File: src/rtl/instruction_execute_if.sv
// DX -> EX -> XM pipeline bundle for the MIPS execute stage.
// The EX stage uses the slave view: it consumes DX_* and produces stall and XM_*.
interface instruction_execute_if #(parameter int WIDTH = 32);
  logic             DX_MemtoReg;
  logic             DX_RegWrite;
  logic             DX_MemRead;
  logic             DX_MemWrite;
  logic             DX_branch;
  logic             DX_jump;
  logic [2:0]       DX_ALUctr;
  logic [WIDTH-1:0] DX_JT;
  logic [WIDTH-1:0] DX_NPC;
  logic [WIDTH-1:0] A;
  logic [WIDTH-1:0] B;
  logic [15:0]      DX_imm;
  logic [4:0]       DX_RD;
  logic [4:0]       DX_MD;
  logic             stall;
  logic             XM_MemtoReg;
  logic             XM_RegWrite;
  logic             XM_MemRead;
  logic             XM_MemWrite;
  logic [WIDTH-1:0] XM_ALUout;
  logic [4:0]       XM_RD;
  logic [4:0]       XM_MD;
  logic             XM_redirect;
  logic [WIDTH-1:0] XM_target;

  modport master (
    output DX_MemtoReg, DX_RegWrite, DX_MemRead, DX_MemWrite, DX_branch, DX_jump,
    output DX_ALUctr, DX_JT, DX_NPC, A, B, DX_imm, DX_RD, DX_MD,
    input  stall, XM_MemtoReg, XM_RegWrite, XM_MemRead, XM_MemWrite,
    input  XM_ALUout, XM_RD, XM_MD, XM_redirect, XM_target
  );

  modport slave (
    input  DX_MemtoReg, DX_RegWrite, DX_MemRead, DX_MemWrite, DX_branch, DX_jump,
    input  DX_ALUctr, DX_JT, DX_NPC, A, B, DX_imm, DX_RD, DX_MD,
    output stall, XM_MemtoReg, XM_RegWrite, XM_MemRead, XM_MemWrite,
    output XM_ALUout, XM_RD, XM_MD, XM_redirect, XM_target
  );
endinterface

File: src/rtl/instruction_execute.sv
// MIPS EX stage: single-cycle ALU and branch/jump resolution into XM, plus an
// iterative shift-add multiply (ALUctr=7) that stalls upstream for WIDTH cycles.
module instruction_execute #(
  parameter int WIDTH = 32
) (
  input logic                   clk,
  input logic                   rst,
  instruction_execute_if.slave  ex
);
  localparam int CW = $clog2(WIDTH);

  typedef enum logic [0:0] {ST_IDLE = 1'b0, ST_BUSY = 1'b1} state_t;

  state_t           state_r, state_s;
  logic [WIDTH-1:0] diff_s, alu_s, target_s, acc_s;
  logic [WIDTH-1:0] acc_r, mcand_r, mplier_r;
  logic [CW-1:0]    cnt_r;
  logic             zero_s, redirect_s, is_mul_s, last_s;
  logic             m_memtoreg_r, m_regwrite_r, m_memread_r, m_memwrite_r;
  logic [4:0]       m_rd_r, m_md_r;

  assign is_mul_s = (ex.DX_ALUctr == 3'd7);
  assign last_s   = (cnt_r == CW'(WIDTH - 1));
  assign ex.stall = (state_r == ST_BUSY);

  // ALU result, branch condition, redirect target and next multiply partial sum
  always_comb begin
    diff_s = ex.A - ex.B;
    zero_s = (diff_s == {WIDTH{1'b0}});
    case (ex.DX_ALUctr)
      3'd0:       alu_s = ex.A + ex.B;
      3'd1, 3'd5: alu_s = diff_s;
      3'd2:       alu_s = ex.A & ex.B;
      3'd3:       alu_s = ex.A | ex.B;
      3'd4:       alu_s = {{(WIDTH-1){1'b0}}, ($signed(ex.A) < $signed(ex.B))};
      3'd6:       alu_s = ex.A ^ ex.B;
      default:    alu_s = {WIDTH{1'b0}};
    endcase
    redirect_s = ex.DX_jump | (ex.DX_branch & zero_s);
    if (ex.DX_jump) begin
      target_s = ex.DX_JT;
    end else begin
      target_s = ex.DX_NPC + {{(WIDTH-18){ex.DX_imm[15]}}, ex.DX_imm, 2'b00};
    end
    acc_s = acc_r + (mplier_r[0] ? mcand_r : {WIDTH{1'b0}});
  end

  // FSM state register
  always_ff @(posedge clk or posedge rst) begin
    if (rst) begin
      state_r <= ST_IDLE;
    end else begin
      state_r <= state_s;
    end
  end

  // FSM next-state: enter BUSY on a mul, leave after the last multiplier bit
  always_comb begin
    state_s = state_r;
    case (state_r)
      ST_IDLE: begin
        if (is_mul_s) state_s = ST_BUSY;
        else          state_s = ST_IDLE;
      end
      ST_BUSY: begin
        if (last_s) state_s = ST_IDLE;
        else        state_s = ST_BUSY;
      end
      default: state_s = ST_IDLE;
    endcase
  end

  // XM pipeline register and multiplier datapath; XM defaults to a bubble
  always_ff @(posedge clk or posedge rst) begin
    if (rst) begin
      ex.XM_MemtoReg <= 1'b0;
      ex.XM_RegWrite <= 1'b0;
      ex.XM_MemRead  <= 1'b0;
      ex.XM_MemWrite <= 1'b0;
      ex.XM_ALUout   <= {WIDTH{1'b0}};
      ex.XM_RD       <= 5'd0;
      ex.XM_MD       <= 5'd0;
      ex.XM_redirect <= 1'b0;
      ex.XM_target   <= {WIDTH{1'b0}};
      acc_r          <= {WIDTH{1'b0}};
      mcand_r        <= {WIDTH{1'b0}};
      mplier_r       <= {WIDTH{1'b0}};
      cnt_r          <= {CW{1'b0}};
      m_memtoreg_r   <= 1'b0;
      m_regwrite_r   <= 1'b0;
      m_memread_r    <= 1'b0;
      m_memwrite_r   <= 1'b0;
      m_rd_r         <= 5'd0;
      m_md_r         <= 5'd0;
    end else begin
      ex.XM_MemtoReg <= 1'b0;
      ex.XM_RegWrite <= 1'b0;
      ex.XM_MemRead  <= 1'b0;
      ex.XM_MemWrite <= 1'b0;
      ex.XM_ALUout   <= {WIDTH{1'b0}};
      ex.XM_RD       <= 5'd0;
      ex.XM_MD       <= 5'd0;
      ex.XM_redirect <= 1'b0;
      ex.XM_target   <= {WIDTH{1'b0}};
      case (state_r)
        ST_IDLE: begin
          if (is_mul_s) begin
            mcand_r      <= ex.A;
            mplier_r     <= ex.B;
            acc_r        <= {WIDTH{1'b0}};
            cnt_r        <= {CW{1'b0}};
            m_memtoreg_r <= ex.DX_MemtoReg;
            m_regwrite_r <= ex.DX_RegWrite;
            m_memread_r  <= ex.DX_MemRead;
            m_memwrite_r <= ex.DX_MemWrite;
            m_rd_r       <= ex.DX_RD;
            m_md_r       <= ex.DX_MD;
          end else begin
            ex.XM_MemtoReg <= ex.DX_MemtoReg;
            ex.XM_RegWrite <= ex.DX_RegWrite;
            ex.XM_MemRead  <= ex.DX_MemRead;
            ex.XM_MemWrite <= ex.DX_MemWrite;
            ex.XM_ALUout   <= alu_s;
            ex.XM_RD       <= ex.DX_RD;
            ex.XM_MD       <= ex.DX_MD;
            ex.XM_redirect <= redirect_s;
            ex.XM_target   <= target_s;
          end
        end
        ST_BUSY: begin
          acc_r    <= acc_s;
          mcand_r  <= mcand_r << 1;
          mplier_r <= mplier_r >> 1;
          cnt_r    <= cnt_r + CW'(1);
          if (last_s) begin
            ex.XM_MemtoReg <= m_memtoreg_r;
            ex.XM_RegWrite <= m_regwrite_r;
            ex.XM_MemRead  <= m_memread_r;
            ex.XM_MemWrite <= m_memwrite_r;
            ex.XM_ALUout   <= acc_s;
            ex.XM_RD       <= m_rd_r;
            ex.XM_MD       <= m_md_r;
          end else begin
            cnt_r <= cnt_r + CW'(1);
          end
        end
        default: begin
          cnt_r <= {CW{1'b0}};
        end
      endcase
    end
  end
endmodule

File: src/flat_wrapper.sv
// flat-port wrapper written by rule: the top's interface ports become plain ports
module instruction_execute_flat 
#(
  parameter int WIDTH = 32
)
  (clk, rst, ex_DX_MemtoReg, ex_DX_RegWrite, ex_DX_MemRead, ex_DX_MemWrite, ex_DX_branch, ex_DX_jump, ex_DX_ALUctr, ex_DX_JT, ex_DX_NPC, ex_A, ex_B, ex_DX_imm, ex_DX_RD, ex_DX_MD, ex_stall, ex_XM_MemtoReg, ex_XM_RegWrite, ex_XM_MemRead, ex_XM_MemWrite, ex_XM_ALUout, ex_XM_RD, ex_XM_MD, ex_XM_redirect, ex_XM_target);
  instruction_execute_if #(.WIDTH(WIDTH)) ex_i ();
  input logic clk;
  input logic rst;
  input wire logic [$bits(ex_i.DX_MemtoReg)-1:0] ex_DX_MemtoReg;
  input wire logic [$bits(ex_i.DX_RegWrite)-1:0] ex_DX_RegWrite;
  input wire logic [$bits(ex_i.DX_MemRead)-1:0] ex_DX_MemRead;
  input wire logic [$bits(ex_i.DX_MemWrite)-1:0] ex_DX_MemWrite;
  input wire logic [$bits(ex_i.DX_branch)-1:0] ex_DX_branch;
  input wire logic [$bits(ex_i.DX_jump)-1:0] ex_DX_jump;
  input wire logic [$bits(ex_i.DX_ALUctr)-1:0] ex_DX_ALUctr;
  input wire logic [$bits(ex_i.DX_JT)-1:0] ex_DX_JT;
  input wire logic [$bits(ex_i.DX_NPC)-1:0] ex_DX_NPC;
  input wire logic [$bits(ex_i.A)-1:0] ex_A;
  input wire logic [$bits(ex_i.B)-1:0] ex_B;
  input wire logic [$bits(ex_i.DX_imm)-1:0] ex_DX_imm;
  input wire logic [$bits(ex_i.DX_RD)-1:0] ex_DX_RD;
  input wire logic [$bits(ex_i.DX_MD)-1:0] ex_DX_MD;
  output wire logic [$bits(ex_i.stall)-1:0] ex_stall;
  output wire logic [$bits(ex_i.XM_MemtoReg)-1:0] ex_XM_MemtoReg;
  output wire logic [$bits(ex_i.XM_RegWrite)-1:0] ex_XM_RegWrite;
  output wire logic [$bits(ex_i.XM_MemRead)-1:0] ex_XM_MemRead;
  output wire logic [$bits(ex_i.XM_MemWrite)-1:0] ex_XM_MemWrite;
  output wire logic [$bits(ex_i.XM_ALUout)-1:0] ex_XM_ALUout;
  output wire logic [$bits(ex_i.XM_RD)-1:0] ex_XM_RD;
  output wire logic [$bits(ex_i.XM_MD)-1:0] ex_XM_MD;
  output wire logic [$bits(ex_i.XM_redirect)-1:0] ex_XM_redirect;
  output wire logic [$bits(ex_i.XM_target)-1:0] ex_XM_target;
  assign ex_i.DX_MemtoReg = ex_DX_MemtoReg;
  assign ex_i.DX_RegWrite = ex_DX_RegWrite;
  assign ex_i.DX_MemRead = ex_DX_MemRead;
  assign ex_i.DX_MemWrite = ex_DX_MemWrite;
  assign ex_i.DX_branch = ex_DX_branch;
  assign ex_i.DX_jump = ex_DX_jump;
  assign ex_i.DX_ALUctr = ex_DX_ALUctr;
  assign ex_i.DX_JT = ex_DX_JT;
  assign ex_i.DX_NPC = ex_DX_NPC;
  assign ex_i.A = ex_A;
  assign ex_i.B = ex_B;
  assign ex_i.DX_imm = ex_DX_imm;
  assign ex_i.DX_RD = ex_DX_RD;
  assign ex_i.DX_MD = ex_DX_MD;
  assign ex_stall = ex_i.stall;
  assign ex_XM_MemtoReg = ex_i.XM_MemtoReg;
  assign ex_XM_RegWrite = ex_i.XM_RegWrite;
  assign ex_XM_MemRead = ex_i.XM_MemRead;
  assign ex_XM_MemWrite = ex_i.XM_MemWrite;
  assign ex_XM_ALUout = ex_i.XM_ALUout;
  assign ex_XM_RD = ex_i.XM_RD;
  assign ex_XM_MD = ex_i.XM_MD;
  assign ex_XM_redirect = ex_i.XM_redirect;
  assign ex_XM_target = ex_i.XM_target;
  instruction_execute #(.WIDTH(WIDTH)) u_core (.clk(clk), .rst(rst), .ex(ex_i));
endmodule
File: config.mk
export PLATFORM = ihp-sg13g2
export DESIGN_NAME = instruction_execute_flat
export DESIGN_NICKNAME = d
export VERILOG_FILES = /design/src/rtl/instruction_execute_if.sv /design/src/rtl/instruction_execute.sv /design/src/flat_wrapper.sv
export SDC_FILE = /design/constraint.sdc
export NUM_CORES = 1
export LEC_CHECK = 0
export ABC_AREA = 0
export BUFFER_PORTS_ARGS = -buffer_cell sg13g2_buf_1
export CAP_MARGIN = 10
export CORE_UTILIZATION = 30
export DETAILED_ROUTE_END_ITERATION = 6
export PLACE_DENSITY_LB_ADDON = 0.1
export SLEW_MARGIN = 15
export SYNTH_ARGS = -nofsm -noshare
export SYNTH_HDL_FRONTEND = slang
export SYNTH_SLANG_ARGS = --single-unit
File: constraint.sdc
create_clock -name clk -period 4.6 [get_ports clk]
set_input_delay 0.92 -clock clk [delete_from_list [all_inputs] [get_ports clk]]
set_output_delay 0.92 -clock clk [all_outputs]
set_load 0.05 [all_outputs]
File: ihp-sg13g2_excerpts/config.mk
# Excerpt of ihp-sg13g2/config.mk
# The design's config.mk overrides what is set with ?=.
export DONT_USE_CELLS += \
sg13g2_lgcp_1 \
sg13g2_sighold \
sg13g2_slgcp_1 \
sg13g2_dfrbp_2
export IO_PLACER_V ?= Metal2
export IO_PLACER_H ?= Metal3
export MIN_ROUTING_LAYER    ?= Metal2
export MAX_ROUTING_LAYER    ?= Metal5
File: ihp-sg13g2_excerpts/tech.lef
# Excerpt of ihp-sg13g2/lef/sg13g2_tech.lef
LAYER Metal1
  TYPE ROUTING ;
  DIRECTION HORIZONTAL ;
  PITCH 0.42 ;
  WIDTH 0.16 ;
END Metal1
LAYER Metal2
  TYPE ROUTING ;
  DIRECTION VERTICAL ;
  PITCH 0.48 ;
  WIDTH 0.20 ;
END Metal2
LAYER Metal3
  TYPE ROUTING ;
  DIRECTION HORIZONTAL ;
  PITCH 0.42 ;
  WIDTH 0.20 ;
END Metal3
LAYER Metal4
  TYPE ROUTING ;
  DIRECTION VERTICAL ;
  PITCH 0.48 ;
  WIDTH 0.20 ;
END Metal4
LAYER Metal5
  TYPE ROUTING ;
  DIRECTION HORIZONTAL ;
  PITCH 0.42 ;
  WIDTH 0.20 ;
END Metal5
# Excerpt of ihp-sg13g2/lef/sg13g2_stdcell.lef
SITE CoreSite
  CLASS CORE ;
  SIZE 0.48 BY 3.78 ;
END CoreSite
File: ihp-sg13g2_excerpts/setRC.tcl
# Excerpt of ihp-sg13g2/setRC.tcl
# Resistance in kohm and capacitance in pF, per um of wire. Final timing uses extracted values instead.
set_layer_rc -layer Metal2 -resistance 2.53519E-03 -capacitance 1.69121E-04
set_layer_rc -layer Metal3 -resistance 1.54329E-03 -capacitance 1.82832E-04
set_layer_rc -layer Metal4 -resistance 6.31424E-04 -capacitance 1.66454E-04
set_layer_rc -layer Metal5 -resistance 6.84051E-04 -capacitance 8.57431E-05
set_wire_rc -signal -resistance 2.07259E-03 -capacitance 1.73072E-04
set_wire_rc -clock -resistance 2.48603E-03 -capacitance 1.44812E-04
File: ihp-sg13g2_excerpts/cells.lib
/* Excerpt of the cell library that the flow read, with its values unchanged. It holds, for a
   selection of cell families, the type with the most instances after synthesis of run 1. Some cells
   of the worst setup path after synthesis of run 1 are included. Delay tables are given for some
   arcs of that path, cut to the rows and columns near its slews and loads. Of an arc's conditions,
   only those that set its delay on the path are kept. Everything else is left out. */
/* ihp-sg13g2/lib/sg13g2_stdcell_typ_1p20V_25C.lib */
library (sg13g2_stdcell_typ_1p20V_25C) {
  delay_model : table_lookup;
  capacitive_load_unit (1,pf);
  leakage_power_unit : "1pW";
  time_unit : "1ns";
  voltage_unit : "1V";
  nom_temperature : 25;
  nom_voltage : 1.2;
  operating_conditions (sg13g2_stdcell_typ_1p20V_25C) {
    process : 1;
    temperature : 25;
    voltage : 1.2;
  }
  lu_table_template (TIMING_DELAY_7x7ds1) {
    variable_1 : input_net_transition;
    variable_2 : total_output_net_capacitance;
  }
  cell (sg13g2_buf_1) {
    area : 7.2576;
    cell_leakage_power : 110.317;
    pin (X) {
      direction : "output";
      function : "A";
    }
    pin (A) {
      direction : "input";
      capacitance : 0.00226339;
    }
  }
  cell (sg13g2_buf_16) {
    area : 45.36;
    pin (X) {
      direction : "output";
      function : "A";
      timing () {
        related_pin : "A";
        timing_sense : positive_unate;
        timing_type : combinational;
        cell_fall (TIMING_DELAY_7x7ds1) {
          index_1 ("0.0186, 0.0966");
          index_2 ("0.001, 0.3744");
          values ( \
            "0.0631229, 0.12956", \
            "0.100157, 0.167888" \
          );
        }
      }
    }
    pin (A) {
      direction : "input";
      capacitance : 0.0170499;
    }
  }
  cell (sg13g2_dfrbpq_1) {
    area : 48.9888;
    cell_leakage_power : 510.516;
    pin (Q) {
      direction : "output";
      function : "IQ";
    }
    pin (CLK) {
      direction : "input";
      capacitance : 0.00276968;
    }
    pin (D) {
      direction : "input";
      capacitance : 0.00141962;
    }
    pin (RESET_B) {
      direction : "input";
      capacitance : 0.00508666;
    }
    ff (IQ,IQN) {
      clear : "RESET_B'";
      clocked_on : "CLK";
      next_state : "D";
    }
  }
  cell (sg13g2_nand2_1) {
    area : 7.2576;
    cell_leakage_power : 81.2456;
    pin (Y) {
      direction : "output";
      function : "!(A*B)";
    }
    pin (A) {
      direction : "input";
      capacitance : 0.00288593;
    }
    pin (B) {
      direction : "input";
      capacitance : 0.00297812;
    }
  }
  cell (sg13g2_nor2_1) {
    area : 7.2576;
    cell_leakage_power : 82.9235;
    pin (Y) {
      direction : "output";
      function : "!(A+B)";
    }
    pin (A) {
      direction : "input";
      capacitance : 0.00304068;
    }
    pin (B) {
      direction : "input";
      capacitance : 0.00291906;
    }
  }
  cell (sg13g2_nor2_2) {
    area : 10.8864;
    pin (Y) {
      direction : "output";
      function : "!(A+B)";
      timing () {
        related_pin : "B";
        timing_sense : negative_unate;
        timing_type : combinational;
        cell_fall (TIMING_DELAY_7x7ds1) {
          index_1 ("0.174, 0.3294, 0.6408");
          index_2 ("0.001, 0.0234, 0.039");
          values ( \
            "0.0485818, 0.112864, 0.141504", \
            "0.060578, 0.150354, 0.188545", \
            "0.0757694, 0.202549, 0.257308" \
          );
        }
      }
    }
    pin (A) {
      direction : "input";
      capacitance : 0.00580332;
    }
    pin (B) {
      direction : "input";
      capacitance : 0.00560432;
    }
  }
  cell (sg13g2_o21ai_1) {
    area : 9.072;
    cell_leakage_power : 126.64;
    pin (Y) {
      direction : "output";
      function : "!((A1+A2)*B1)";
      timing () {
        related_pin : "A1";
        timing_sense : negative_unate;
        timing_type : combinational;
        cell_rise (TIMING_DELAY_7x7ds1) {
          index_1 ("0.0186, 0.0966, 0.174");
          index_2 ("0.001, 0.0234");
          values ( \
            "0.0668415, 0.223627", \
            "0.0953483, 0.256032", \
            "0.113884, 0.283765" \
          );
        }
      }
    }
    pin (A1) {
      direction : "input";
      capacitance : 0.00337155;
    }
    pin (A2) {
      direction : "input";
      capacitance : 0.0033406;
    }
    pin (B1) {
      direction : "input";
      capacitance : 0.00320963;
    }
  }
  cell (sg13g2_or4_1) {
    area : 14.5152;
    pin (X) {
      direction : "output";
      function : "(A+B+C+D)";
      timing () {
        related_pin : "A";
        timing_sense : positive_unate;
        timing_type : combinational;
        cell_fall (TIMING_DELAY_7x7ds1) {
          index_1 ("0.0186, 0.0966");
          index_2 ("0.001, 0.0234");
          values ( \
            "0.186325, 0.273292", \
            "0.21251, 0.299456" \
          );
        }
      }
    }
    pin (A) {
      direction : "input";
      capacitance : 0.00258785;
    }
    pin (B) {
      direction : "input";
      capacitance : 0.00249715;
    }
    pin (C) {
      direction : "input";
      capacitance : 0.00246439;
    }
    pin (D) {
      direction : "input";
      capacitance : 0.00238229;
    }
  }
  cell (sg13g2_xor2_1) {
    area : 14.5152;
    pin (X) {
      direction : "output";
      function : "(A^B)";
      timing () {
        related_pin : "B";
        timing_sense : positive_unate;
        timing_type : combinational;
        when : "!A";
        cell_fall (TIMING_DELAY_7x7ds1) {
          index_1 ("0.0186, 0.0966");
          index_2 ("0.001, 0.0234");
          values ( \
            "0.0809645, 0.141876", \
            "0.112178, 0.174534" \
          );
        }
      }
    }
    pin (A) {
      direction : "input";
      capacitance : 0.00574527;
    }
    pin (B) {
      direction : "input";
      capacitance : 0.00513561;
    }
  }
}
After elaboration in Yosys (flattened, before gate mapping)
Cells that the tools add are included.

cells by class
  add/sub/neg operators = 5
  mux-type cells = 39
  bitwise operators = 6
  eq/ne operators = 9
  magnitude comparators = 1
  reduce and logical (&&, ||, !) cells = 4

operators with widths
  kind                   count
  $mux W32               9
  $pmux W32 S2           4
  $pmux W32 S6           1
  $add A32 B32 Y32       3
  $and A32 B32 Y32       1
  $logic_not A32 Y1      1
  $lt A32 B32 Y1         1
  $or A32 B32 Y32        1
  $sub A32 B32 Y32       1
  $xor A32 B32 Y32       1
  $pmux W5 S2            3
  $mux W5                5
  $eq A3 B3 Y1 const B   4
  $mux W1                12
  $pmux W1 S2            5
  $eq A3 B2 Y1 const B   2
  $add A5 B1 Y5 const B  1
  $eq A5 B5 Y1 const B   1
  $eq A3 B1 Y1 const B   1
  $logic_not A3 Y1       1
  $ne A2 B1 Y1 const B   1
  $reduce_and A2 Y1      1
  $reduce_or A2 Y1       1
  $and A1 B1 Y1          1
  2 further kinds        2

storage, ports and cells
  bits in registers = 195
  output and inout port bits = 80
  input port bits = 165
  logic and storage cells = 84

Longest topological paths before layout
Gate-level depths: netlist of run 1.

  depth in word-level cells = 6
  mapped depth = 22
  mapped depth without buffers = 16

Worst setup path before layout of run 1
No wires, ideal clock.

  path type = input -> register
  start point = input ex_A[1]
  end point = register u_core.ex.XM_redirect (netlist name)
  buffers on the path = 5
  slack = 1.070 ns
  cell stages on the path = 21
  library setup time = 0.127 ns
  arrival = 3.403 ns
  data required time = 4.473 ns
  cell sequence = buf_16 -> nand2b_2 -> a221oi_1 -> o21ai_1 -> buf_4 -> a221oi_1 -> nor2_2 -> a221oi_1 -> buf_4 -> o21ai_1 -> nor2_2 -> a221oi_1 -> buf_8 -> o21ai_1 -> nand3_1 -> buf_4 -> a221oi_1 -> a221oi_1 -> xor2_1 -> or4_1 -> o21ai_1

between the ends
  cells in the longest elaborated chain, start to end = 6

RTL lines
  element            line                        text
  start, declared    flat_wrapper.sv:19          input wire logic [$bits(ex_i.A)-1:0] ex_A;
  $sub A32 B32 Y32   instruction_execute.sv:28   diff_s = ex.A - ex.B;
  $logic_not A32 Y1  instruction_execute.sv:29   zero_s = (diff_s == {WIDTH{1'b0}});
  $and A1 B1 Y1      instruction_execute.sv:39   redirect_s = ex.DX_jump | (ex.DX_branch & zero_s);
  $or A1 B1 Y1       instruction_execute.sv:39
  $mux W1            instruction_execute.sv:107  if (is_mul_s) begin
  $mux W1            instruction_execute.sv:105  case (state_r)

No other way between the ends.
A chain may end at the register's enable or synchronous reset.

Worst setup path in the final report of run 1
  start point = input ex_B[1]
  end point = register u_core.ex.XM_redirect (netlist name)

between the ends
  cells in the longest elaborated chain, start to end = 6

RTL lines
  element            line                        text
  start, declared    flat_wrapper.sv:20          input wire logic [$bits(ex_i.B)-1:0] ex_B;
  $sub A32 B32 Y32   instruction_execute.sv:28
  $logic_not A32 Y1  instruction_execute.sv:29
  $and A1 B1 Y1      instruction_execute.sv:39
  $or A1 B1 Y1       instruction_execute.sv:39
  $mux W1            instruction_execute.sv:107
  $mux W1            instruction_execute.sv:105

No other way between the ends.

Cells and area after synthesis of run 1, for the excerpt's cell types
cells by type
  cell type                      count  area (um^2)
  o21ai_1                        314    2848.6
  buf_1                          276    2003.1
  nand2_1                        235    1705.5
  dfrbpq_1                       195    9552.8
  nor2_1                         189    1371.7
  xor2_1                         51     740.3
  or4_1                          6      87.1
  buf_16                         5      226.8
  nor2_2                         3      32.7
  types not in the excerpt (31)  1197   12484.5
  all cells                      2471   31053.1

Worst setup path after synthesis of run 1, arc by arc
No wires, ideal clock.

launch
  path type = input -> register
  arrival at the input port = 0.9200 ns

arc by arc
  cell type  timing arc  transitions   slew at the input (ns)  fanout  output load (pF)  cell delay (ns)  output arrival (ns)
  buf_16     A to X      fall to fall  0.0000                  9       0.0271            0.0589           0.9789
  nand2b_2   A_N to Y    fall to fall  0.0205                  2       0.0060            0.0964           1.0753
  a221oi_1   B2 to Y     fall to rise  0.0342                  2       0.0065            0.1624           1.2377
  o21ai_1    A2 to Y     rise to fall  0.1507                  1       0.0036            0.0848           1.3225
  buf_4      A to X      fall to fall  0.0480                  4       0.0117            0.0840           1.4065
  a221oi_1   B1 to Y     fall to rise  0.0252                  3       0.0116            0.1930           1.5995
  nor2_2     B to Y      rise to fall  0.2126                  6       0.0206            0.1133           1.7128
  a221oi_1   B2 to Y     fall to rise  0.0789                  1       0.0039            0.1553           1.8681
  buf_4      A to X      rise to rise  0.1201                  7       0.0220            0.1391           2.0073
  o21ai_1    A2 to Y     rise to fall  0.0431                  2       0.0091            0.0822           2.0895
  nor2_2     A to Y      fall to rise  0.0732                  3       0.0116            0.0896           2.1791
  a221oi_1   A2 to Y     rise to fall  0.0715                  1       0.0084            0.1118           2.2909
  buf_8      A to X      fall to fall  0.0986                  8       0.0306            0.1115           2.4024
  o21ai_1    A1 to Y     fall to rise  0.0296                  1       0.0031            0.0857           2.4881
  nand3_1    B to Y      rise to fall  0.0688                  1       0.0036            0.0860           2.5742
  buf_4      A to X      fall to fall  0.0622                  6       0.0182            0.0953           2.6695
  a221oi_1   A1 to Y     fall to rise  0.0303                  3       0.0097            0.1887           2.8582
  a221oi_1   A2 to Y     rise to fall  0.1895                  1       0.0050            0.1366           2.9948
  xor2_1     B to X      fall to fall  0.0962                  2       0.0055            0.1246           3.1195
  or4_1      A to X      fall to fall  0.0722                  1       0.0032            0.2127           3.3321
  o21ai_1    A2 to Y     fall to rise  0.0426                  1       0.0014            0.0705           3.4026

at the end point
  arrival = 3.4026 ns
  data required time = 4.4728 ns
  slack = 1.0702 ns

==> results.yml, run 1 <==
run_status:
  status: "complete, but fails checks"
  failed_checks: "max-fanout violations"
route:
  drc: 0
  wire_per_inst_um: 32.9
  top_layer: "Metal5"
  wl_metal2_um: 41100
  num_vias: 17200
  routed_wirelength_um: 87700
  wl_metal4_um: 1400
  dr.pass1.iters: 5
  metal3_length_um: 45200
  drtIter0Drc: 812
  ant_nets: 0
  via_per_inst: 6.45
clock_tree:
  cts.clk_slew.worst_paths_ns: 0.02
  cts_buffers: 49
  cts_resized: 0
  cts_tree: "done"
  clk_latency_ns: 0.32
  clock-sinks: 195
  postCtsSetupRepairBufs: 0
  ctsLongestPathBuffers: 3
  hold_buffers: 0
  cts-root-buf: "buf_16"
  htree_levels: 5
run:
  cap_violations: 0
sta:
  setup_tns_ns: 0
  drv_slew: 0
  clock_skew_ns: 0.0110
  rsz0062_at_grt: "no"
  setup_viol: 0
  min_period_ns: 4.15
  fin_crit_sh_pct: 90.3
  timing.fmax_mhz: 241
  max_slew.worst_pin.slew_ns: 0.595
  slew-limit-headroom_pct: 76.3
  drv_fanout: 1
  hold_violations: 0
synth:
  synth_top_area_share_pct: 30.8
  ys.flop_type: "dfrbpq_1"
  ys_warn_count: 1
  syn_area_per_cell_um2: 12.6
  synth_common_cells: "o21ai_1 (314), buf_1 (276), nand2_1 (235)"
  synth_area_mm2: 0.0311
  seq_area_frac_synth_pct: 30.8
  syn-instance-count: 2471
  syn_nets: 2636
  synth_top_cell_by_area: "dfrbpq_1"
  synth_cell_types: 40
  synth_most_common_cell: "o21ai_1"
  synth-seq-cells: 195
  synth_area_leaders: "dfrbpq_1 (31%), o21ai_1 (9.2%), buf_1 (6.5%)"
final_layout:
  final_area_mm2: 0.0338
  fin_cells: 2670
  areaGrowthSynthToFinish_pct: 8.95
  nets: 2833
  drive_above_1_share_pct: 2.81
global_route:
  grt_pass1_wl_um: 130000
  grt_max_degree: 17
  grt_use_total_pct: 8.90
  grt_overflow: 0
  antenna_found_initial: 2
  grt_pass1_vias: 17600
min_path:
  min_path_type: "flop to flop"
  hp-start: "u_core.m_memread_r$_DFFE_PP0P_"
  hold_end: "u_core.ex.XM_MemRead$_DFF_PP0_"
  holdPathStages: 2
setup_path:
  cp.required_ns: 4.77
  start_kind: "primary input"
  end_kind: "flop"
  r2r_start: "u_core.mplier_r[0]$_DFFE_PP0P_"
  r2r_slack_ns: 1.53
  crit_type: "primary input to flop"
  cp_data_arrival_time_ns: 4.32
  timing.rr.end: "u_core.ex.XM_ALUout[30]$_DFF_PP0_"
  worst-path-max-fanout: 8
  reg2reg_depth: 20
placement:
  portBuffers: 244
  dp.final_hpwl_um: 72000
  place_area_mm2: 0.0316
  gp_congestion: 0.490
  placed_cells: 2617
floorplan:
  dieArea_mm2: 0.127
  row_count: 84
  tap_cells: 0
  io_pins: 245
  fp.dieH_um: 357
  initial_utilization_pct: 30.5
  fp.dieW_um: 357
  core_area_mm2: 0.102
power:
  leakagePower_nw: 4360
  fin_total_pwr_mw: 7.53
  ir_drop_uv: 7760
  power.density_mw_per_mm2: 223
==> worst max-delay path: stages <==
cell      delay, ns
buf_1          0.17
nand2b_2       0.09
a221oi_1       0.24
o21ai_1        0.18
a221oi_1       0.33
nor2_2         0.16
a221oi_1       0.37
nor2_2         0.12
o21ai_1        0.18
a221oi_1       0.21
o21ai_1        0.17
nand3_1        0.25
a221oi_1       0.29
a221oi_1       0.16
xor2_1         0.14
or4_1          0.24
o21ai_1        0.10
==> placed cells by master (no fill, tap or decap), drive strengths merged <==
cell / count
and3: 16
nand3b: 9
nand2: 235
nand3: 61
nor2: 192
nor2b: 36
xnor2: 107
or4: 6
inv: 191
o21ai: 314
antennanp: 1
buf: 511
nor4: 30
and4: 5
mux2: 25
xor2: 51
and2: 53
or2: 27
nand4: 18
nor3: 59
nand2b: 48
a21oi: 180
a21o: 67
a22oi: 154
dfrbpq: 195
a221oi: 63
or3: 16
==> how the worst max path moves through the flow <==
stage                                      endpoint  depth (start not counted)     from
floorplan               u_core.acc_r[0]$_DFFE_PP0P_                          1      rst
global placement    u_core.ex.XM_redirect$_DFF_PP0_                         17  ex_B[1]
detailed placement  u_core.ex.XM_redirect$_DFF_PP0_                         17  ex_B[1]
CTS                 u_core.ex.XM_redirect$_DFF_PP0_                         17  ex_B[1]
global route        u_core.ex.XM_redirect$_DFF_PP0_                         17  ex_B[1]
finish              u_core.ex.XM_redirect$_DFF_PP0_                         17  ex_B[1]
==> layout make-up <==
type	instances	area (um2)
Fill cell	7000	68100
Clock inverter	3	16.3
Antenna cell	1	5.44
Sequential cell	195	9550
Inverter	188	1050
Timing Repair Buffer	462	3350
Clock buffer	49	2220
Multi-Input combinational cell	1772	17600
==> power by group <==
| part | switching, mW | total (mW) | internal (mW) |
|---|---|---|---|
| clock network | 0.653 | 2.20 | 1.55 |
| logic | 1.34 | 2.05 | 0.706 |
| registers | 0.278 | 3.29 | 3.01 |
| total | 2.27 | 7.53 | 5.26 |
==> layer usage <==
metal,global-route usage (%),up-vias
Metal4,0,6
Metal5,0,-
Metal2,18.9,8009
Metal1,-,8919
Metal3,16.7,280
==> metrics by stage <==
stage / setup WS [ns] / hold slack (ns) / util, %
floorplan: 0.165 / 0.270 / -
global placement: 0.254 / 0.283 / 31.0
detailed placement: 0.152 / 0.288 / 31.0
CTS: 0.476 / 0.295 / 33.2
global route: 0.203 / 0.306 / 33.2
finish: 0.448 / 0.296 / 33.2
==> kinds of logic after synthesis <==
group	after synthesis	share of synthesized area (%)
buf+inv	504	12.4
mux	25	1.46
compound gates	778	25.5
simple gates	811	22.5
flops	195	30.8
xor+xnor	158	7.39
==> registers in the layout (all words and copies together), names as in the netlist <==
name / count
u_core.ex.XM_target: 32
u_core.m_memwrite_r: 1
u_core.ex.XM_ALUout: 32
u_core.m_regwrite_r: 1
u_core.mplier_r: 32
u_core.m_md_r: 5
u_core.ex.XM_RegWrite: 1
u_core.acc_r: 32
u_core.ex.XM_RD: 5
u_core.ex.stall: 1
u_core.mcand_r: 32
u_core.m_memtoreg_r: 1
u_core.m_rd_r: 5
u_core.cnt_r: 5
u_core.ex.XM_MemRead: 1
u_core.ex.XM_MemWrite: 1
u_core.ex.XM_redirect: 1
u_core.ex.XM_MemtoReg: 1
u_core.m_memread_r: 1
u_core.ex.XM_MD: 5
Note: power is estimated with default switching activity, not from simulation.
==> run 2: changes to the inputs <==
CORE_UTILIZATION = 55   (was 30)
REMOVE_ABC_BUFFERS = 1   (was unset)
==> results.yml, run 2 (synthesized netlist as in run 1, its figures left out) <==
run:
  cap_violations: 0
run_status:
  status: "complete, but fails checks"
  failed_checks: "max-fanout violations"
placement:
  gp_congestion: 0.569
  portBuffers: 244
  post-place-ws_ns: 0.299
  dp.final_hpwl_um: 60800
global_route:
  grtUsagemetal4_pct: 0.479
  grt_use_total_pct: 13.1
  grt_overflow: 0
  grt_pass1_vias: 17100
  antenna_found_initial: 0
  gr-usage-metal3_pct: 22.2
  grt_pass1_wl_um: 116000
  grt_max_degree: 17
  use_metal2_pct: 30.6
  busiest_layer: "Metal2"
clock_tree:
  clock-sinks: 195
  hold_buffers: 0
  postCtsSetupRepairBufs: 0
  cts-root-buf: "buf_8"
  cts_resized: 0
  cts.clk_slew.worst_paths_ns: 0.03
  clk_latency_ns: 0.39
  cts_tree: "done"
  htree_levels: 5
  ctsLongestPathBuffers: 3
  cts_buffers: 49
power:
  power.density_mw_per_mm2: 209
  ir_drop_uv: 8760
  leakagePower_nw: 1550
sta:
  setup_tns_ns: 0
  rsz0062_at_grt: "no"
  clock_skew_ns: 0.0170
  max_slew.worst_pin.slew_ns: 0.784
  drv_slew: 0
  fin_ws_ns: 0.621
  slew-limit-headroom_pct: 68.7
  hold_violations: 0
  min_period_ns: 3.98
  timing.fmax_mhz: 251
  fin_crit_sh_pct: 86.5
  drv_fanout: 1
  hold_slack_ns: 0.296
  setup_viol: 0
setup_path:
  crit_type: "primary input to flop"
  crit_top_cell: "a221oi_1"
  critPathSlowestCell: "a221oi_1"
  cpPeakStageDelay_ns: 0.37
  r2r_slack_ns: 1.45
  worst-path-max-fanout: 8
  timing.rr.end: "u_core.ex.XM_ALUout[24]$_DFF_PP0_"
  r2r_start: "u_core.mcand_r[0]$_DFFE_PP0P_"
  cp_cell_sequence: "buf_1, nand2b_2, a221oi_1, o21ai_1, a221oi_1, nor2_2, a221oi_1, nor2_2, o21ai_1, o21ai_1, a22oi_1, nand3_1, a221oi_1, a221oi_1, xor2_1, a221oi_1, a22oi_1"
  start_kind: "primary input"
  cp_data_arrival_time_ns: 4.23
  cp.required_ns: 4.85
  reg2reg_depth: 16
  end_kind: "flop"
min_path:
  hold_end: "u_core.cnt_r[3]$_DFFE_PP0P_"
  holdPathStages: 1
  min_path_type: "flop to flop"
  hp-start: "u_core.cnt_r[3]$_DFFE_PP0P_"
final_layout:
  drive_above_1_share_pct: 3.00
  areaGrowthSynthToFinish_pct: 6.62
  nets: 2832
  final_cell_mix: "buf_1 (456), o21ai_1 (314), nand2_1 (235), dfrbpq_1 (195), nor2_1 (189)"
  antennaDiodeCount: 0
  final_common_cell: "buf_1"
floorplan:
  io_pins: 245
  row_count: 62
  tap_cells: 0
  core_area_mm2: 0.0556
  dieArea_mm2: 0.0743
  initial_utilization_pct: 55.9
  fp.dieH_um: 273
  fp.dieW_um: 273
route:
  wire_per_inst_um: 28.4
  num_vias: 17700
  ant_nets: 0
  routed_wirelength_um: 75800
  drc: 0
  dr.pass1.iters: 5
  via_per_inst: 6.64
  drtIter0Drc: 1125
## run 2: cell types whose count changed in the layout (fill, tap and decap cells not counted)
cell | previous run | this run
antennanp | 1 | 0
buf_2 | 0 | 5
buf_1 | 462 | 456
buf_16 | 49 | 16
buf_8 | 0 | 33
## run 2: worst max path at each step
stage                              startpoint                                 to  slack (ns)  cells past startpoint
floorplan           u_core.ex.stall$_DFF_PP0_       u_core.m_md_r[0]$_DFFE_PP0P_        0.05                      2
global placement                      ex_B[1]    u_core.ex.XM_redirect$_DFF_PP0_        0.40                     17
detailed placement                    ex_B[1]    u_core.ex.XM_redirect$_DFF_PP0_        0.30                     17
CTS                                   ex_B[1]  u_core.ex.XM_ALUout[30]$_DFF_PP0_        0.70                     17
global route                          ex_B[1]    u_core.ex.XM_redirect$_DFF_PP0_        0.34                     17
finish                                ex_B[1]  u_core.ex.XM_ALUout[30]$_DFF_PP0_        0.62                     17
## run 2: report_power, final
part           internal (mW)  switching, mW  total [mW]
registers               3.00          0.269        3.27
logic                  0.704           1.32        2.03
clock network           1.04          0.582        1.62
total                   4.74           2.17        6.92
## run 2: through the flow
stage,cell area [um2],power (mW),util (%),std cells
floorplan,28200,4.65,-,2155
global placement,31600,5.23,56.9,2616
detailed placement,31600,5.28,56.9,2616
CTS,33100,6.91,59.6,2668
global route,33100,7.25,59.6,2668
finish,33100,6.92,59.6,2668
## run 2: layer usage
metal,routed length [um],vias up
Metal3,36200,663
Metal4,4020,7
Metal1,-,8910
Metal2,35600,8145
Metal5,52,-
## run 2: cell type report
type | count | area [um2]
fillers | 3152 | 22500
clock inverters | 3 | 16.3
flip-flops and latches | 195 | 9550
repair buffers | 461 | 3350
clock buffers | 49 | 1500
inverters | 188 | 1050
multi-input cells | 1772 | 17600
## run 2: worst max-delay path, delay by kind of cell
kind / cells / cell delay [ns]
AO/OA/AOI/OAI: 11 / 2.40
XOR/XNOR: 1 / 0.14
buffers and inverters: 1 / 0.17
AND/OR/NAND/NOR: 4 / 0.59
==> run 3: changes to the inputs <==
CORE_UTILIZATION = 45   (was 55)
==> results.yml, run 3 (synthesized netlist as in run 1, its figures left out) <==
final_layout:
  multi_input_area_mm2: 0.0176
  antennaDiodeCount: 0
  fillers: 4246
  fin_cells: 2669
  register_area_mm2: 0.00955
  drive_above_1_share_pct: 2.81
  nets: 2833
  fin_util_pct: 48.4
  areaGrowthSynthToFinish_pct: 6.62
  final_common_cell: "buf_1"
  final_cell_mix: "buf_1 (462), o21ai_1 (314), nand2_1 (235), dfrbpq_1 (195), nor2_1 (189)"
floorplan:
  dieArea_mm2: 0.0886
  fp.dieW_um: 298
  io_pins: 245
  fp.dieH_um: 298
  tap_cells: 0
  row_count: 69
  core_area_mm2: 0.0684
  initial_utilization_pct: 45.4
setup_path:
  cp.required_ns: 4.86
  crit_cells: 17
  crit_family: "compound AO/OA/AOI/OAI gates"
  worst-path-max-fanout: 8
  cp_data_arrival_time_ns: 4.40
  crit_type: "primary input to flop"
  critPathSlowestCell: "a221oi_1"
  start_kind: "primary input"
  path_buf_inv: 1
  reg2reg_depth: 16
  crit_top_cell: "a221oi_1"
  cpPeakStageDelay_ns: 0.35
  cp_cell_sequence: "buf_1, nand2b_2, a221oi_1, o21ai_1, a221oi_1, nor2_2, a221oi_1, nor2_2, o21ai_1, o21ai_1, a22oi_1, nand3_1, a221oi_1, a221oi_1, xor2_1, or4_1, o21ai_1"
  end_kind: "flop"
route:
  drc: 0
  num_vias: 17500
  drtIter0Drc: 1249
  dr.pass1.iters: 4
  wire_per_inst_um: 29.5
  ant_nets: 0
  via_per_inst: 6.56
  routed_wirelength_um: 78800
clock_tree:
  clock-sinks: 195
  cts-root-buf: "buf_8"
  htree_levels: 5
  cts_tree: "done"
  cts_buffers: 49
  postCtsSetupRepairBufs: 0
  ctsLongestPathBuffers: 3
  cts_resized: 0
  cts.clk_slew.worst_paths_ns: 0.03
  hold_buffers: 0
  clk_latency_ns: 0.39
power:
  ir_drop_uv: 6310
  p_switching_mw: 2.16
  leakagePower_nw: 2330
  p_comb_share_pct: 29.4
  intPower_mw: 4.74
  power.density_mw_per_mm2: 209
  clkPwrFrac_pct: 23.3
  seq_power_share_pct: 47.3
  swShare_pct: 31.3
sta:
  drv_slew: 0
  timing.fmax_mhz: 241
  min_period_ns: 4.14
  slew-limit-headroom_pct: 73.8
  rsz0062_at_grt: "no"
  hold_violations: 0
  clock_skew_ns: 0.0168
  drv_fanout: 1
  max_slew.worst_pin.slew_ns: 0.658
  fin_crit_sh_pct: 90.1
  setup_viol: 0
  setup_tns_ns: 0
global_route:
  grt_overflow: 0
  grt_pass1_vias: 17200
  antenna_found_initial: 0
  grt_max_degree: 17
  grt_use_total_pct: 11.4
  grt_pass1_wl_um: 119000
min_path:
  min_path_type: "flop to flop"
  holdPathStages: 1
placement:
  placed_cells: 2617
  dp.final_hpwl_um: 63600
  gp_congestion: 0.564
  portBuffers: 244
run_status:
  status: "complete, but fails checks"
  failed_checks: "max-fanout violations"
run:
  cap_violations: 0
run 3: cell types whose count changed in the layout (fill, tap and decap cells not counted), sizes merged:
| cell | before | now |
|---|---|---|
| buf | 510 | 511 |
run 3: power by group through the flow:
stage | combinational [mW] | clock, mW | sequential, mW
after CTS | 2.02 | 1.63 | 3.27
after global routing | 2.25 | 1.70 | 3.31
after global placement | 1.99 | 0 | 3.28
after floorplan | 1.13 | 0 | 3.52
final | 2.03 | 1.61 | 3.27
after detailed placement | 2.02 | 0 | 3.29
run 3: path summary, 6_finish.rpt:
kind | slack [ns] | endpoint | start
worst min register to register | 0.29 | u_core.cnt_r[1]$_DFFE_PP0P_ | u_core.cnt_r[1]$_DFFE_PP0P_
worst max-delay path | 0.46 | u_core.ex.XM_redirect$_DFF_PP0_ | ex_B[1]
worst max register to register | 1.39 | u_core.ex.XM_ALUout[30]$_DFF_PP0_ | u_core.mcand_r[1]$_DFFE_PP0P_
max in group asynchronous | 2.45 | u_core.m_rd_r[0]$_DFFE_PP0P_ | rst
worst min-delay path | 0.29 | u_core.cnt_r[1]$_DFFE_PP0P_ | u_core.cnt_r[1]$_DFFE_PP0P_
min in group asynchronous | 1.28 | u_core.ex.XM_target[9]$_DFF_PP0_ | rst
run 3: stage by stage:
step | setup slack [ns] | power [mW] | hold slack, ns | area [um2]
after floorplan | 0.0463 | 4.65 | 0.270 | 28200
after global placement | 0.276 | 5.27 | 0.282 | 31600
after detailed placement | 0.123 | 5.30 | 0.285 | 31600
after CTS | 0.535 | 6.92 | 0.294 | 33100
after global routing | 0.135 | 7.27 | 0.308 | 33100
final | 0.456 | 6.91 | 0.291 | 33100
run 3: layout make-up:
cell class | instances | share of cell area (%)
Multi-Input combinational cell | 1772 | 53.3
Sequential cell | 195 | 28.8
Timing Repair Buffer | 462 | 10.1
Clock buffer | 49 | 4.54
Inverter | 188 | 3.16
Clock inverter | 3 | 0.0493
run 3: worst register-to-register path, delay by kind of cell, from the launching register on:
family | cells | stage delay [ns]
simple gates | 9 | 1.34
flops | 1 | 0.22
compound gates | 6 | 1.38
xor+xnor | 1 | 0.15
run 3: per-layer routing:
layer	wire, um	GRT usage [%]
Metal5	14	0
Metal4	3110	0.212
Metal3	38600	19.8
Metal2	37100	26.2
